## src/rtl/tc_input_conditioner.sv

```systemverilog
// Input conditioner for the parade traffic-light controller: synchronises and
// debounces sensors/buttons, latches parade requests until acknowledged, and paces the FSM.
module tc_input_conditioner #(
    parameter int DEBOUNCE_CYCLES = 4,
    parameter int TICK_DIV        = 50_000_000
) (
    input  logic CLK,
    input  logic RESET_N,
    input  logic T_A_RAW,
    input  logic T_B_RAW,
    input  logic P_BTN,
    input  logic R_BTN,
    input  logic MODE,
    output logic T_A,
    output logic T_B,
    output logic P,
    output logic R,
    output logic TICK
);

    localparam int CW = $clog2(DEBOUNCE_CYCLES + 1);
    localparam int TW = (TICK_DIV > 1) ? $clog2(TICK_DIV) : 1;

    localparam int CH_TA = 0;
    localparam int CH_TB = 1;
    localparam int CH_P  = 2;
    localparam int CH_R  = 3;

    logic [3:0]    w_raw;
    logic [3:0]    r_s1;
    logic [3:0]    r_s2;
    logic [3:0]    r_d;
    logic [3:0]    r_prev;
    logic [CW-1:0] r_cnt [4];

    logic          w_rise_p;
    logic          w_rise_r;
    logic          r_p;
    logic          r_r;

    logic          r_run;
    logic [TW-1:0] r_pcnt;
    logic          r_tick;

    assign w_raw = {R_BTN, P_BTN, T_B_RAW, T_A_RAW};

    // Synchroniser, debounce and previous-level registers for all four channels.
    // NOTE: sequential state uses non-blocking assignments so every flop samples
    // the pre-edge value of its neighbours, exactly like the hardware chain.
    always_ff @(posedge CLK or negedge RESET_N) begin
        if (!RESET_N) begin
            r_s1   <= '0;
            r_s2   <= '0;
            r_d    <= '0;
            r_prev <= '0;
            for (int i = 0; i < 4; i++) begin
                r_cnt[i] <= '0;
            end
        end else begin
            r_s1   <= w_raw;
            r_s2   <= r_s1;
            r_prev <= r_d;
            for (int i = 0; i < 4; i++) begin
                if (r_s2[i] == r_d[i]) begin
                    r_cnt[i] <= '0;
                end else if (r_cnt[i] == CW'(DEBOUNCE_CYCLES - 1)) begin
                    r_d[i]   <= r_s2[i];
                    r_cnt[i] <= '0;
                end else begin
                    r_cnt[i] <= r_cnt[i] + 1'b1;
                end
            end
        end
    end

    assign w_rise_p = r_d[CH_P] & ~r_prev[CH_P];
    assign w_rise_r = r_d[CH_R] & ~r_prev[CH_R];

    // Sticky requests; MODE acts as the acknowledge for whichever flag it satisfies.
    always_ff @(posedge CLK or negedge RESET_N) begin
        if (!RESET_N) begin
            r_p <= 1'b0;
            r_r <= 1'b0;
        end else if (w_rise_p && w_rise_r) begin
            r_p <= 1'b0;
            r_r <= 1'b0;
        end else if (w_rise_p && !MODE) begin
            r_p <= 1'b1;
            r_r <= 1'b0;
        end else if (w_rise_r && MODE) begin
            r_r <= 1'b1;
            r_p <= 1'b0;
        end else if (MODE) begin
            r_p <= 1'b0;
        end else begin
            r_r <= 1'b0;
        end
    end

    // r_run holds the counter for the first edge after reset so the first TICK
    // lands on edge TICK_DIV+1 and TICK stays low on the first edge.
    always_ff @(posedge CLK or negedge RESET_N) begin
        if (!RESET_N) begin
            r_run  <= 1'b0;
            r_pcnt <= '0;
            r_tick <= 1'b0;
        end else begin
            r_run  <= 1'b1;
            r_tick <= r_run && (r_pcnt == TW'(TICK_DIV - 1));
            if (r_run) begin
                if (r_pcnt == TW'(TICK_DIV - 1)) begin
                    r_pcnt <= '0;
                end else begin
                    r_pcnt <= r_pcnt + 1'b1;
                end
            end
        end
    end

    assign T_A  = r_d[CH_TA];
    assign T_B  = r_d[CH_TB];
    assign P    = r_p;
    assign R    = r_r;
    assign TICK = r_tick;

endmodule

```

## config.mk

```make
export PLATFORM = ihp-sg13g2
export DESIGN_NAME = tc_input_conditioner
export DESIGN_NICKNAME = d
export VERILOG_FILES = /design/src/rtl/tc_input_conditioner.sv
export SDC_FILE = /design/constraint.sdc
export NUM_CORES = 1
export LEC_CHECK = 0
export BUFFER_PORTS_ARGS = -buffer_cell sg13g2_buf_2
export CORE_MARGIN = 18
export CORE_UTILIZATION = 30
export CTS_BUF_LIST = sg13g2_buf_2
export DETAILED_ROUTE_END_ITERATION = 10
export GPL_TIMING_DRIVEN = 0
export PLACE_DENSITY = 0.52
export SLEW_MARGIN = 20
export SYNTH_ARGS = -nofsm -noshare
export SYNTH_HDL_FRONTEND = slang
export SYNTH_SLANG_ARGS = --single-unit
```

## constraint.sdc

```tcl
create_clock -name CLK -period 1.2 [get_ports CLK]
set_input_delay 0.12 -clock CLK [delete_from_list [all_inputs] [get_ports CLK]]
set_output_delay 0.12 -clock CLK [all_outputs]
set_load 0.05 [all_outputs]
```

-- Word level (Yosys, flattened, before mapping)
Index checks and enable logic that the tools add are counted.
- register bits: 58
- logic and storage cells: 66
- $add $sub $neg: 5
- eq/ne operators: 10
- muxes and demuxes: 17
- bitwise logic cells: 8
- reduce and logical (&&, ||, !) cells: 10
- operator list (cell ; count):
    $add 26x1->26 const B ; 1
    $eq 26x26->1 const B ; 1
    $mux 26 ; 1
    $mux 3 ; 8
    $add 3x1->3 const B ; 4
    $eq 3x2->1 const B ; 4
    $mux 1 ; 8
    $reduce_and 2->1 ; 4
    $not 1->1 ; 6
    $eq 1x1->1 ; 4
    $logic_and 1x1->1 ; 4
    $ne 4x1->1 const B ; 1
    $reduce_bool 4->1 ; 1
    $and 1x1->1 ; 2
    $logic_not 1->1 ; 1

-- Depth between registers and ports, before layout
Gate-level depths: netlist of the first run.
- depth after elaboration: 6
- depth in mapped cells: 6

-- Worst setup path before layout of the first run
OpenSTA, ideal clock, no wires.
- path kind: flip-flop to flip-flop
- from: register r_pcnt[9]
- to: register r_pcnt[23]
- setup time: 117 ps
- data arrival time: 1033 ps
- required time: 1083 ps
- path slack: 51 ps
- stages on the path, launching flop included: 7
- buffers on the path: 1
- period minus slack after synthesis: 1149 ps
- cells stage by stage: dfrbpq_1 -> and4_1 -> and4_1 -> buf_1 -> and4_1 -> and3_1 -> a21o_1
- longest elaborated chain between the ends: 2
- elaborated cells on any way between the ends: 3
- classes of those cells: add/sub: 1; eq/ne: 1; mux: 1
- RTL lines (item ; RTL line ; RTL):
    start: declaration ; 42 ; logic [TW-1:0] r_pcnt;
    start signal: assignment ; 114 ; r_pcnt <= r_pcnt + 1'b1;
    $add 26x1->26 / $eq 26x26->1 (equally long branches) ; 114, 111 ;
    $mux 26 * ; 111 ; if (r_pcnt == TW'(TICK_DIV - 1)) begin
Every way passes the cells marked *; elsewhere a longest branch is shown, timed or not.
A chain may end at the register's enable or synchronous reset.

-- Worst setup path after layout of the first run
- from: register r_pcnt[16]
- to: register r_pcnt[23]
Same word-level chain as after synthesis.

==> results of run 1 <==
through the flow:
stage          util [%]  cells  setup WS (ns)
6_report           34.6    258         0.0502
5_1_grt            34.6    258        -0.0106
4_1_cts            33.7    244        0.00965
3_5_place_dp       31.7    219         -0.133
3_3_place_gp       31.3    210         -0.140
2_1_floorplan         -    199         0.0507
Yosys cell counts:
cell	n
dfrbpq_1	56
nor2_1	24
nand2_1	18
xnor2_1	18
nand4_1	10
nand3_1	7
o21ai_1	7
xor2_1	7
a21oi_1	5
and3_1	5
inv_1	5
mux2_1	5
and2_1	4
and4_1	4
nor3_1	4
nand2b_1	3
a21o_1	2
buf_1	2
nor2_2	2
nor4_2	2
or3_1	2
and3_2	1
nand3b_1	1
nor2b_1	1
nor3_2	1
nor4_1	1
or2_2	1
tiehi	1
sequential cells by signal, indices dropped and copies added, names as in the netlist:
| register | count |
|---|---|
| r_s2 | 4 |
| P | 1 |
| r_s1 | 4 |
| r_d | 4 |
| TICK | 1 |
| r_run | 1 |
| r_prev | 2 |
| R | 1 |
| r_cnt | 12 |
| r_pcnt | 26 |
how the worst max path moves through the flow:
stage	start	to	slack, ns	depth (start not counted)
after global routing	r_pcnt[6]$_DFFE_PN0P_	r_pcnt[17]$_DFFE_PN0P_	-0.01	8
after floorplan	r_pcnt[9]$_DFFE_PN0P_	r_pcnt[23]$_DFFE_PN0P_	0.05	6
after CTS	r_pcnt[11]$_DFFE_PN0P_	r_pcnt[15]$_DFFE_PN0P_	0.01	6
after global placement	r_pcnt[11]$_DFFE_PN0P_	r_pcnt[22]$_DFFE_PN0P_	-0.14	5
final	r_pcnt[16]$_DFFE_PN0P_	r_pcnt[23]$_DFFE_PN0P_	0.05	5
after detailed placement	r_pcnt[11]$_DFFE_PN0P_	r_pcnt[22]$_DFFE_PN0P_	-0.13	5
final cells by class:
type | count | share of cell area, %
tie cells | 1 | 0.151
inverters | 5 | 0.566
clock buffers | 9 | 1.70
multi-input cells | 135 | 30.4
repair buffers | 52 | 9.69
flip-flops and latches | 56 | 57.5
power breakdown:
| part | internal (uW) | total [uW] | switching [uW] |
|---|---|---|---|
| Combinational | 256 | 538 | 282 |
| Sequential | 2990 | 3160 | 162 |
| Clock | 150 | 506 | 356 |
| Total | 3400 | 4200 | 800 |
cells by family (layout without fill, tap and decap cells):
logic type	count (synthesis)	in the layout	synth area share, %
xor+xnor	25	25	8.55
simple gates	91	91	20.3
buf+inv	7	66	0.984
other cells	1	1	0.171
mux	5	5	2.14
flops	56	56	64.7
compound gates	14	14	3.17
per-layer routing:
| metal | wire length [um] | vias to the layer above | part of all wire [%] | global-route usage, % |
|---|---|---|---|---|
| Metal1 | - | 841 | - | - |
| Metal2 | 3020 | 657 | 53 | 7.82 |
| Metal3 | 2610 | 10 | 46 | 5.80 |
| Metal4 | 49 | 0 | 0.86 | 0 |
| Metal5 | 0 | - | 0 | 0 |
timing repair:
| action | in CTS | in global routing |
|---|---|---|
| setup buffers | 12 | 15 |
| hold endpoints to repair | 6 | 0 |
| gates cloned | 0 | 0 |
| pin swaps | 5 | 8 |
| hold buffers | 5 | 0 |
| gates resized for setup | 7 | 11 |
| endpoints found under the setup margin | 19 | 17 |
worst register-to-register path, delay by kind of cell (launching register included):
kind | cells | stage delay, ns
compound gates | 1 | 0.06
flops | 1 | 0.23
simple gates | 4 | 0.76
==> results.py, run 1 <==
metrics = {
    "outcome": {
        "outcome": "completed",
    },
    "power": {
        "ir_drop_mv": 7.74,
        "power_density_nw_per_um2": 873,
        "cellLeakagePower_uw": 0.587,
        "power_uw": 4200,
    },
    "global_route": {
        "grt_pass1_wl_um": 9050,
        "grtUsageTotal_pct": 3.35,
        "grt_max_degree": 9,
        "gr-total-overflow": 0,
        "grt_pass1_vias": 1538,
        "antenna_found_initial": 0,
    },
    "sta": {
        "skew_ns": 0.00983,
        "tns_ns": 0,
        "setup-violations-final": 0,
        "slew_violations": 0,
        "slew_headroom_pct": 90.4,
        "worst_hold_slack_ns": 0.199,
        "period_needed_ns": 1.15,
        "rsz0062_at_grt": "yes",
        "drv_fanout": 0,
        "worst_slew_pin_slew_ns": 0.241,
        "period_share_pct": 95.8,
        "hold_viol": 0,
        "timing.fmax_ghz": 0.870,
    },
    "setup_path": {
        "rr_startpoint": "r_pcnt[16]$_DFFE_PN0P_",
        "cp_data_arrival_time_ns": 1.31,
        "critPathKind": "register to register",
        "crit_path_end_kind": "register",
        "cp_top_family": "simple AND/OR/NAND/NOR gates",
        "crit_chain": "and4_1, and4_2, and4_1, and3_1, a21o_1",
        "r2r_cells": 5,
        "cp_max_fo": 6,
        "slowest_delay_ns": 0.24,
        "worstReg2RegEnd": "r_pcnt[23]$_DFFE_PN0P_",
        "path_buf_inv": 0,
        "cpMaxStageDelayCell": "and4_2",
        "start_kind": "register",
        "cp_common_cell": "and4_1",
        "r2r_setup_slack_ns": 0.05,
        "crit_required_ns": 1.36,
    },
    "drt": {
        "wirelength_um": 5670,
        "via_per_inst": 5.84,
        "drc": 0,
        "postRouteAntennaNets": 0,
        "vias": 1508,
        "routedWlPerCell_um": 22.0,
        "dr.pass1.iters": 4,
        "drtIter0Drc": 53,
    },
    "die": {
        "tap_cells": 0,
        "initial_utilization_pct": 30.5,
        "core-area_um2": 13900,
        "rows": 31,
        "die_area_um2": 24000,
        "die_h_um": 155,
        "io_pins": 12,
        "die_w_um": 155,
    },
    "clocking": {
        "ctsHtreeMaxLevel": 3,
        "cts.sinks": 56,
        "insertion_delay_ns": 0.27,
        "clockBufferDepth": 2,
        "cts_tree": "done",
        "cts_buffers": 9,
        "path_clk_slew_ns": 0.08,
        "clockRootBuffer": "buf_2",
    },
    "synth": {
        "synth.top_cell.area_share_pct": 64.7,
        "synth-seq-area-share_pct": 64.7,
        "synth.avg_cell_area_um2": 21.3,
        "synth_nets": 206,
        "synth_cell_types": 28,
        "synthCells": 199,
        "synth.area.top_cells": "dfrbpq_1 (65%), xnor2_1 (6.2%), nor2_1 (4.1%), nand2_1 (3.1%), nand4_1 (2.6%)",
        "yosys.area.top_type": "dfrbpq_1",
        "syn_area_um2": 4240,
        "synth_warnings": 1,
        "ys_ff_latch": 56,
    },
    "cells_and_area": {
        "multi_input_area_um2": 1460,
        "drive_above_1_share_pct": 19.8,
        "syn_to_final_growth_pct": 13.4,
        "seqCellArea_um2": 2770,
        "fillers": 882,
        "layout_commonest_cell": "dfrbpq_1",
        "antenna_cells": 0,
        "layout_common_cells": "dfrbpq_1 (42), buf_1 (29), buf_2 (25)",
        "postLayoutCellArea_um2": 4810,
        "fin_nets": 267,
    },
    "worst_hold_path": {
        "whs_path_depth": 0,
        "hp-class": "register to register",
        "hold_start": "r_s1[1]$_DFF_PN0_",
        "min_to": "r_s2[1]$_DFF_PN0_",
    },
    "place": {
        "dp_hpwl_um": 3850,
        "placedInstanceArea_um2": 4410,
        "io_buffer_count": 11,
        "gp_congestion": 0.436,
    },
    "flow_run": {
        "cap_violations": 0,
    },
}
Power figures use the tool's default switching activity.
==> inputs of run 2 (changes only) <==
--- a/config.mk
+++ b/config.mk
@@ -11,7 +11,7 @@
 export CTS_BUF_LIST = sg13g2_buf_2
 export DETAILED_ROUTE_END_ITERATION = 10
 export GPL_TIMING_DRIVEN = 0
-export PLACE_DENSITY = 0.52
+export PLACE_DENSITY = 0.45
 export SLEW_MARGIN = 20
 export SYNTH_ARGS = -nofsm -noshare
 export SYNTH_HDL_FRONTEND = slang
==> run 2 against run 1 <==
Against the previous run: register-to-register slack barely moved; sequential share of layout area fell by 0.34 points; maximum frequency rose by 0.89%; sequential power barely moved; critical path type unchanged; highest routed layer unchanged.
==> results.py, run 2 (synthesized netlist as in run 1, its figures left out) <==
metrics = {
    "outcome": {
        "outcome": "completed",
    },
    "clocking": {
        "ctsHtreeMaxLevel": 3,
        "insertion_delay_ns": 0.28,
        "path_clk_slew_ns": 0.09,
        "cts.sinks": 56,
        "cts_tree": "done",
        "clockBufferDepth": 2,
        "cts_buffers": 9,
        "clockRootBuffer": "buf_2",
    },
    "sta": {
        "worst_hold_slack_ns": 0.142,
        "rsz0062_at_grt": "yes",
        "tns_ns": 0,
        "slew_violations": 0,
        "slew_headroom_pct": 90.8,
        "skew_ns": 0.0138,
        "period_needed_ns": 1.14,
        "worst_slew_pin_slew_ns": 0.232,
        "drv_fanout": 0,
        "setup-violations-final": 0,
        "period_share_pct": 95.0,
        "hold_viol": 0,
        "timing.fmax_ghz": 0.877,
        "setup_ws_ns": 0.0603,
    },
    "global_route": {
        "grt_max_degree": 9,
        "grt_pass1_wl_um": 9450,
        "antenna_found_initial": 0,
        "gr-total-overflow": 0,
        "grt_pass1_vias": 1596,
        "grtUsageTotal_pct": 3.54,
    },
    "setup_path": {
        "crit_chain": "and4_2, and4_2, and4_1, and3_1, a21o_1",
        "crit_required_ns": 1.37,
        "worstReg2RegEnd": "r_pcnt[23]$_DFFE_PN0P_",
        "rr_startpoint": "r_pcnt[9]$_DFFE_PN0P_",
        "r2r_cells": 5,
        "start_kind": "register",
        "crit_path_end_kind": "register",
        "r2r_setup_slack_ns": 0.06,
        "slowest_delay_ns": 0.23,
        "cp-startpoint": "r_pcnt[9]$_DFFE_PN0P_",
        "cpMaxStageDelayCell": "dfrbpq_2",
        "cp_common_cell": "and4_2",
        "cp_data_arrival_time_ns": 1.31,
        "critPathKind": "register to register",
        "cp_max_fo": 5,
    },
    "cells_and_area": {
        "reg_top3": "r_pcnt: 26 flops, r_cnt: 12 flops",
        "top_register": "r_pcnt",
        "drive_above_1_share_pct": 18.5,
        "layout_commonest_cell": "dfrbpq_1",
        "fin_nets": 268,
        "postLayoutCellArea_um2": 4830,
        "layout_common_cells": "dfrbpq_1 (46), buf_1 (30), nor2_1 (24), buf_2 (24)",
        "syn_to_final_growth_pct": 13.8,
        "largest_reg_flops": 26,
        "antenna_cells": 0,
    },
    "die": {
        "io_pins": 12,
        "initial_utilization_pct": 30.5,
        "core-area_um2": 13900,
        "die_w_um": 155,
        "die_area_um2": 24000,
        "tap_cells": 0,
        "die_h_um": 155,
        "rows": 31,
    },
    "power": {
        "cellLeakagePower_uw": 0.587,
        "power_density_nw_per_um2": 867,
        "ir_drop_mv": 11.8,
    },
    "drt": {
        "drc": 0,
        "vias": 1529,
        "routedWlPerCell_um": 22.4,
        "dr.pass1.iters": 4,
        "wirelength_um": 5800,
        "postRouteAntennaNets": 0,
        "drtIter0Drc": 68,
        "via_per_inst": 5.90,
        "wl_metal3_um": 2620,
        "wl_metal4_um": 25,
        "metal2Wirelength_um": 3150,
    },
    "place": {
        "gp_congestion": 0.443,
        "io_buffer_count": 11,
        "placedInstanceArea_um2": 4410,
        "dp_hpwl_um": 3860,
        "dp_slack_ns": -0.162,
    },
    "flow_run": {
        "cap_violations": 0,
    },
    "worst_hold_path": {
        "hp-class": "input pin to async pin",
    },
}
## run 2: cell count changes in the layout (fill, tap and decap cells not counted)
cell | previous run | this run
buf_2 | 25 | 24
and4_2 | 1 | 2
buf_4 | 2 | 3
dfrbpq_1 | 42 | 46
nor4_1 | 1 | 0
buf_1 | 29 | 30
and4_1 | 3 | 2
and2_2 | 1 | 0
and2_1 | 3 | 4
dfrbpq_2 | 14 | 10
nor4_2 | 2 | 3
## run 2: worst max-delay path by stage
| stage | endpoint | slack (ns) |
|---|---|---|
| after floorplan | r_pcnt[23]$_DFFE_PN0P_ | 0.05 |
| after global placement | r_pcnt[17]$_DFFE_PN0P_ | -0.17 |
| after detailed placement | r_pcnt[17]$_DFFE_PN0P_ | -0.16 |
| after CTS | r_pcnt[12]$_DFFE_PN0P_ | 0.003 |
| after global routing | r_pcnt[24]$_DFFE_PN0P_ | -0.03 |
| final | r_pcnt[23]$_DFFE_PN0P_ | 0.06 |
## run 2: routing by layer
metal   track usage [%]  vias to the layer above  part of all wire, %
Metal1                -                      843                    -
Metal2             8.87                      677                   54
Metal3             5.64                        9                   45
Metal4                0                        0                 0.43
Metal5                0                        -                    0
## run 2: per-stage QoR
step / instances / utilization, % / power [uW]
3_5_place_dp: 220 / 31.8 / 3700
2_1_floorplan: 199 / - / 3540
6_report: 259 / 34.8 / 4190
5_1_grt: 259 / 34.8 / 4380
4_1_cts: 240 / 33.5 / 4230
3_3_place_gp: 210 / 31.3 / 3690
## run 2: area by class of cell
cell class	count	area [um2]
timing repair buffer	52	472
clock buffer	9	81.6
tie	1	7.26
inverter	5	27.2
multi-input combinational	135	1470
buffer	1	7.26
fill	887	9060
sequential	56	2760
## run 2: critical path: cells and delay by family (launching register included)
family | cells | cell delay [ns]
AO/OA/AOI/OAI | 1 | 0.07
flip-flops | 1 | 0.23
AND/OR/NAND/NOR | 4 | 0.73
## run 2: repair_timing
action | CTS | global route
hold buffers | 5 | 0
setup endpoints to repair | 19 | 17
cloned | 0 | 0
pin swaps | 4 | 9
gates resized for setup | 9 | 6
endpoints found under the hold margin | 6 | 0
setup buffers | 7 | 19
## run 2: power breakdown
part,switching (uW),total [uW],internal [uW]
combinational,267,513,245
clock,383,534,150
sequential,163,3140,2980
total,813,4190,3370
==> inputs of run 3 (changes only) <==
--- a/config.mk
+++ b/config.mk
@@ -10,7 +10,6 @@
 export CORE_UTILIZATION = 30
 export CTS_BUF_LIST = sg13g2_buf_2
 export DETAILED_ROUTE_END_ITERATION = 10
-export GPL_TIMING_DRIVEN = 0
 export PLACE_DENSITY = 0.45
 export SLEW_MARGIN = 20
 export SYNTH_ARGS = -nofsm -noshare
==> run 3 against run 2 <==
Against the previous run: count of clock-buffer cells in the layout is the same; final area fell by 0.45%; final cell count is the same; via count is 3.1% lower; utilization decreased by 0.16 points; flip-flop and latch count unchanged; worst hold slack got worse by 0.059 ns; register-to-register slack improved by 0.02 ns; non-clock buffer count unchanged; combinational power grew 8.6%; power is essentially flat; first-iteration DRC count fell by 38%; critical endpoint unchanged.
==> results.py, run 3 (synthesized netlist as in run 1, its figures left out) <==
metrics = {
    "place": {
        "io_buffer_count": 11,
        "placedInstanceArea_um2": 4550,
        "dp_hpwl_um": 4060,
        "dp_cells": 236,
        "gp_congestion": 0.443,
    },
    "drt": {
        "routedWlPerCell_um": 21.8,
        "wirelength_um": 5650,
        "postRouteAntennaNets": 0,
        "metal2Wirelength_um": 3010,
        "dr.pass1.iters": 3,
        "drc": 0,
        "wl_metal4_um": 20,
        "via_per_inst": 5.72,
        "wl_metal3_um": 2620,
        "vias": 1481,
        "drtIter0Drc": 42,
    },
    "worst_hold_path": {
        "hp-class": "input pin to async pin",
    },
    "die": {
        "die_area_um2": 24000,
        "die_w_um": 155,
        "die_h_um": 155,
        "rows": 31,
        "io_pins": 12,
        "core-area_um2": 13900,
        "initial_utilization_pct": 30.5,
        "tap_cells": 0,
    },
    "power": {
        "power_density_nw_per_um2": 872,
        "p_clk_share_pct": 12.3,
        "p_int_uw": 3390,
        "ir_drop_mv": 7.20,
        "switching_power_uw": 801,
        "p_sw_share_pct": 19.1,
        "power_uw": 4190,
        "cellLeakagePower_uw": 0.588,
        "combPwrFrac_pct": 13.3,
        "pwr-share-seq_pct": 74.4,
    },
    "outcome": {
        "outcome": "completed",
    },
    "global_route": {
        "gr-usage-metal3_pct": 6.20,
        "use_metal2_pct": 8.41,
        "grt_most_used_layer": "Metal2",
        "gr-total-overflow": 0,
        "grt_pass1_wl_um": 9630,
        "grt_pass1_vias": 1587,
        "antenna_found_initial": 0,
        "grtUsageTotal_pct": 3.59,
        "grt_max_degree": 9,
        "grt.metal4_usage_pct": 0,
    },
    "setup_path": {
        "start_kind": "register",
        "crit_required_ns": 1.36,
        "cp-startpoint": "r_pcnt[9]$_DFFE_PN0P_",
        "cp_data_arrival_time_ns": 1.28,
        "crit_path_end_kind": "register",
        "critPathKind": "register to register",
        "cp_max_fo": 6,
        "rr_startpoint": "r_pcnt[9]$_DFFE_PN0P_",
    },
    "cells_and_area": {
        "finalNonFillerCells": 259,
        "seqCellArea_um2": 2750,
        "postLayoutCellArea_um2": 4810,
        "largest_reg_flops": 26,
        "reg_top3": "r_pcnt: 26 flops, r_cnt: 12 flops",
        "multi_input_area_um2": 1460,
        "drive_above_1_share_pct": 18.1,
        "fillers": 884,
        "syn_to_final_growth_pct": 13.3,
        "top_register": "r_pcnt",
        "fin_nets": 268,
        "layout_commonest_cell": "dfrbpq_1",
        "antenna_cells": 0,
        "layout_common_cells": "dfrbpq_1 (51), buf_2 (31), buf_1 (25)",
    },
    "sta": {
        "timing.fmax_ghz": 0.890,
        "tns_ns": 0,
        "slew_headroom_pct": 90.7,
        "setup-violations-final": 0,
        "worst_slew_pin_slew_ns": 0.233,
        "period_needed_ns": 1.12,
        "drv_fanout": 0,
        "slew_violations": 0,
        "skew_ns": 0.00821,
        "hold_viol": 0,
        "period_share_pct": 93.7,
    },
    "clocking": {
        "insertion_delay_ns": 0.26,
        "cts_buffers": 9,
        "cts.sinks": 56,
        "ctsHtreeMaxLevel": 3,
        "cts_tree": "done",
        "clockBufferDepth": 2,
        "clockRootBuffer": "buf_2",
        "path_clk_slew_ns": 0.08,
    },
    "flow_run": {
        "cap_violations": 0,
    },
}
==> run 3: changes by cell type in the layout (fill, tap and decap cells not counted) <==
cell,before,now
and2_1,4,3
and2_2,0,1
and4_1,2,3
and4_2,2,1
buf_1,30,25
buf_2,24,31
buf_4,3,1
dfrbpq_1,46,51
dfrbpq_2,10,5
nor4_1,0,1
nor4_2,3,2
==> run 3: power groups by stage <==
stage	Sequential [uW]	Clock, uW	Combinational, uW
finish	3120	515	557
global route	3150	613	629
CTS	3120	552	568
detailed placement	3180	0	549
global placement	3170	0	551
floorplan	3260	0	283
==> run 3: final cells by class <==
class	count	area share (%)
repair buffers	53	9.93
flip-flops and latches	56	57.3
tie cells	1	0.151
inverters	5	0.566
multi-input cells	135	30.4
clock buffers	9	1.70
==> run 3: worst max-delay path: stages (launching register included) <==
cell and delay [ns]:
dfrbpq_2 0.24, and4_1 0.18, and4_2 0.22, and4_1 0.18
and3_1 0.13, a21o_1 0.07
==> run 3: metal layers <==
metal / up-vias / part of all wire [%]
Metal1: 841 / -
Metal2: 634 / 53
Metal3: 6 / 46
Metal4: 0 / 0.35
Metal5: - / 0
==> run 3: worst paths after layout <==
path	endpoint	cells after the start	slack [ns]
min in group CLK	r_s2[1]$_DFF_PN0_	0	0.20
hold / removal	r_pcnt[17]$_DFFE_PN0P_	1	0.08
max in group asynchronous	r_d[2]$_DFFE_PN0P_	3	0.71
setup reg to reg	r_pcnt[23]$_DFFE_PN0P_	5	0.08
hold reg to reg	r_s2[1]$_DFF_PN0_	0	0.20
setup / recovery	r_pcnt[23]$_DFFE_PN0P_	5	0.08
==> run 3: what timing repair did <==
action | CTS | global route
setup buffers | 1 | 8
hold buffers | 5 | 0
endpoints found under the hold margin | 6 | 0
pin swaps | 1 | 7
resized for setup | 2 | 7
endpoints found under the setup margin | 6 | 17
==> run 3: through the flow <==
| stage | util, % | hold slack [ns] | worst slack, ns |
|---|---|---|---|
| 2_1_floorplan | - | 0.152 | 0.0507 |
| 3_3_place_gp | 32.7 | 0.186 | 0.0150 |
| 3_5_place_dp | 32.7 | 0.184 | -0.00385 |
| 4_1_cts | 34.0 | 0.0708 | 0.0276 |
| 5_1_grt | 34.6 | 0.0565 | -0.00971 |
| 6_report | 34.6 | 0.0825 | 0.0760 |
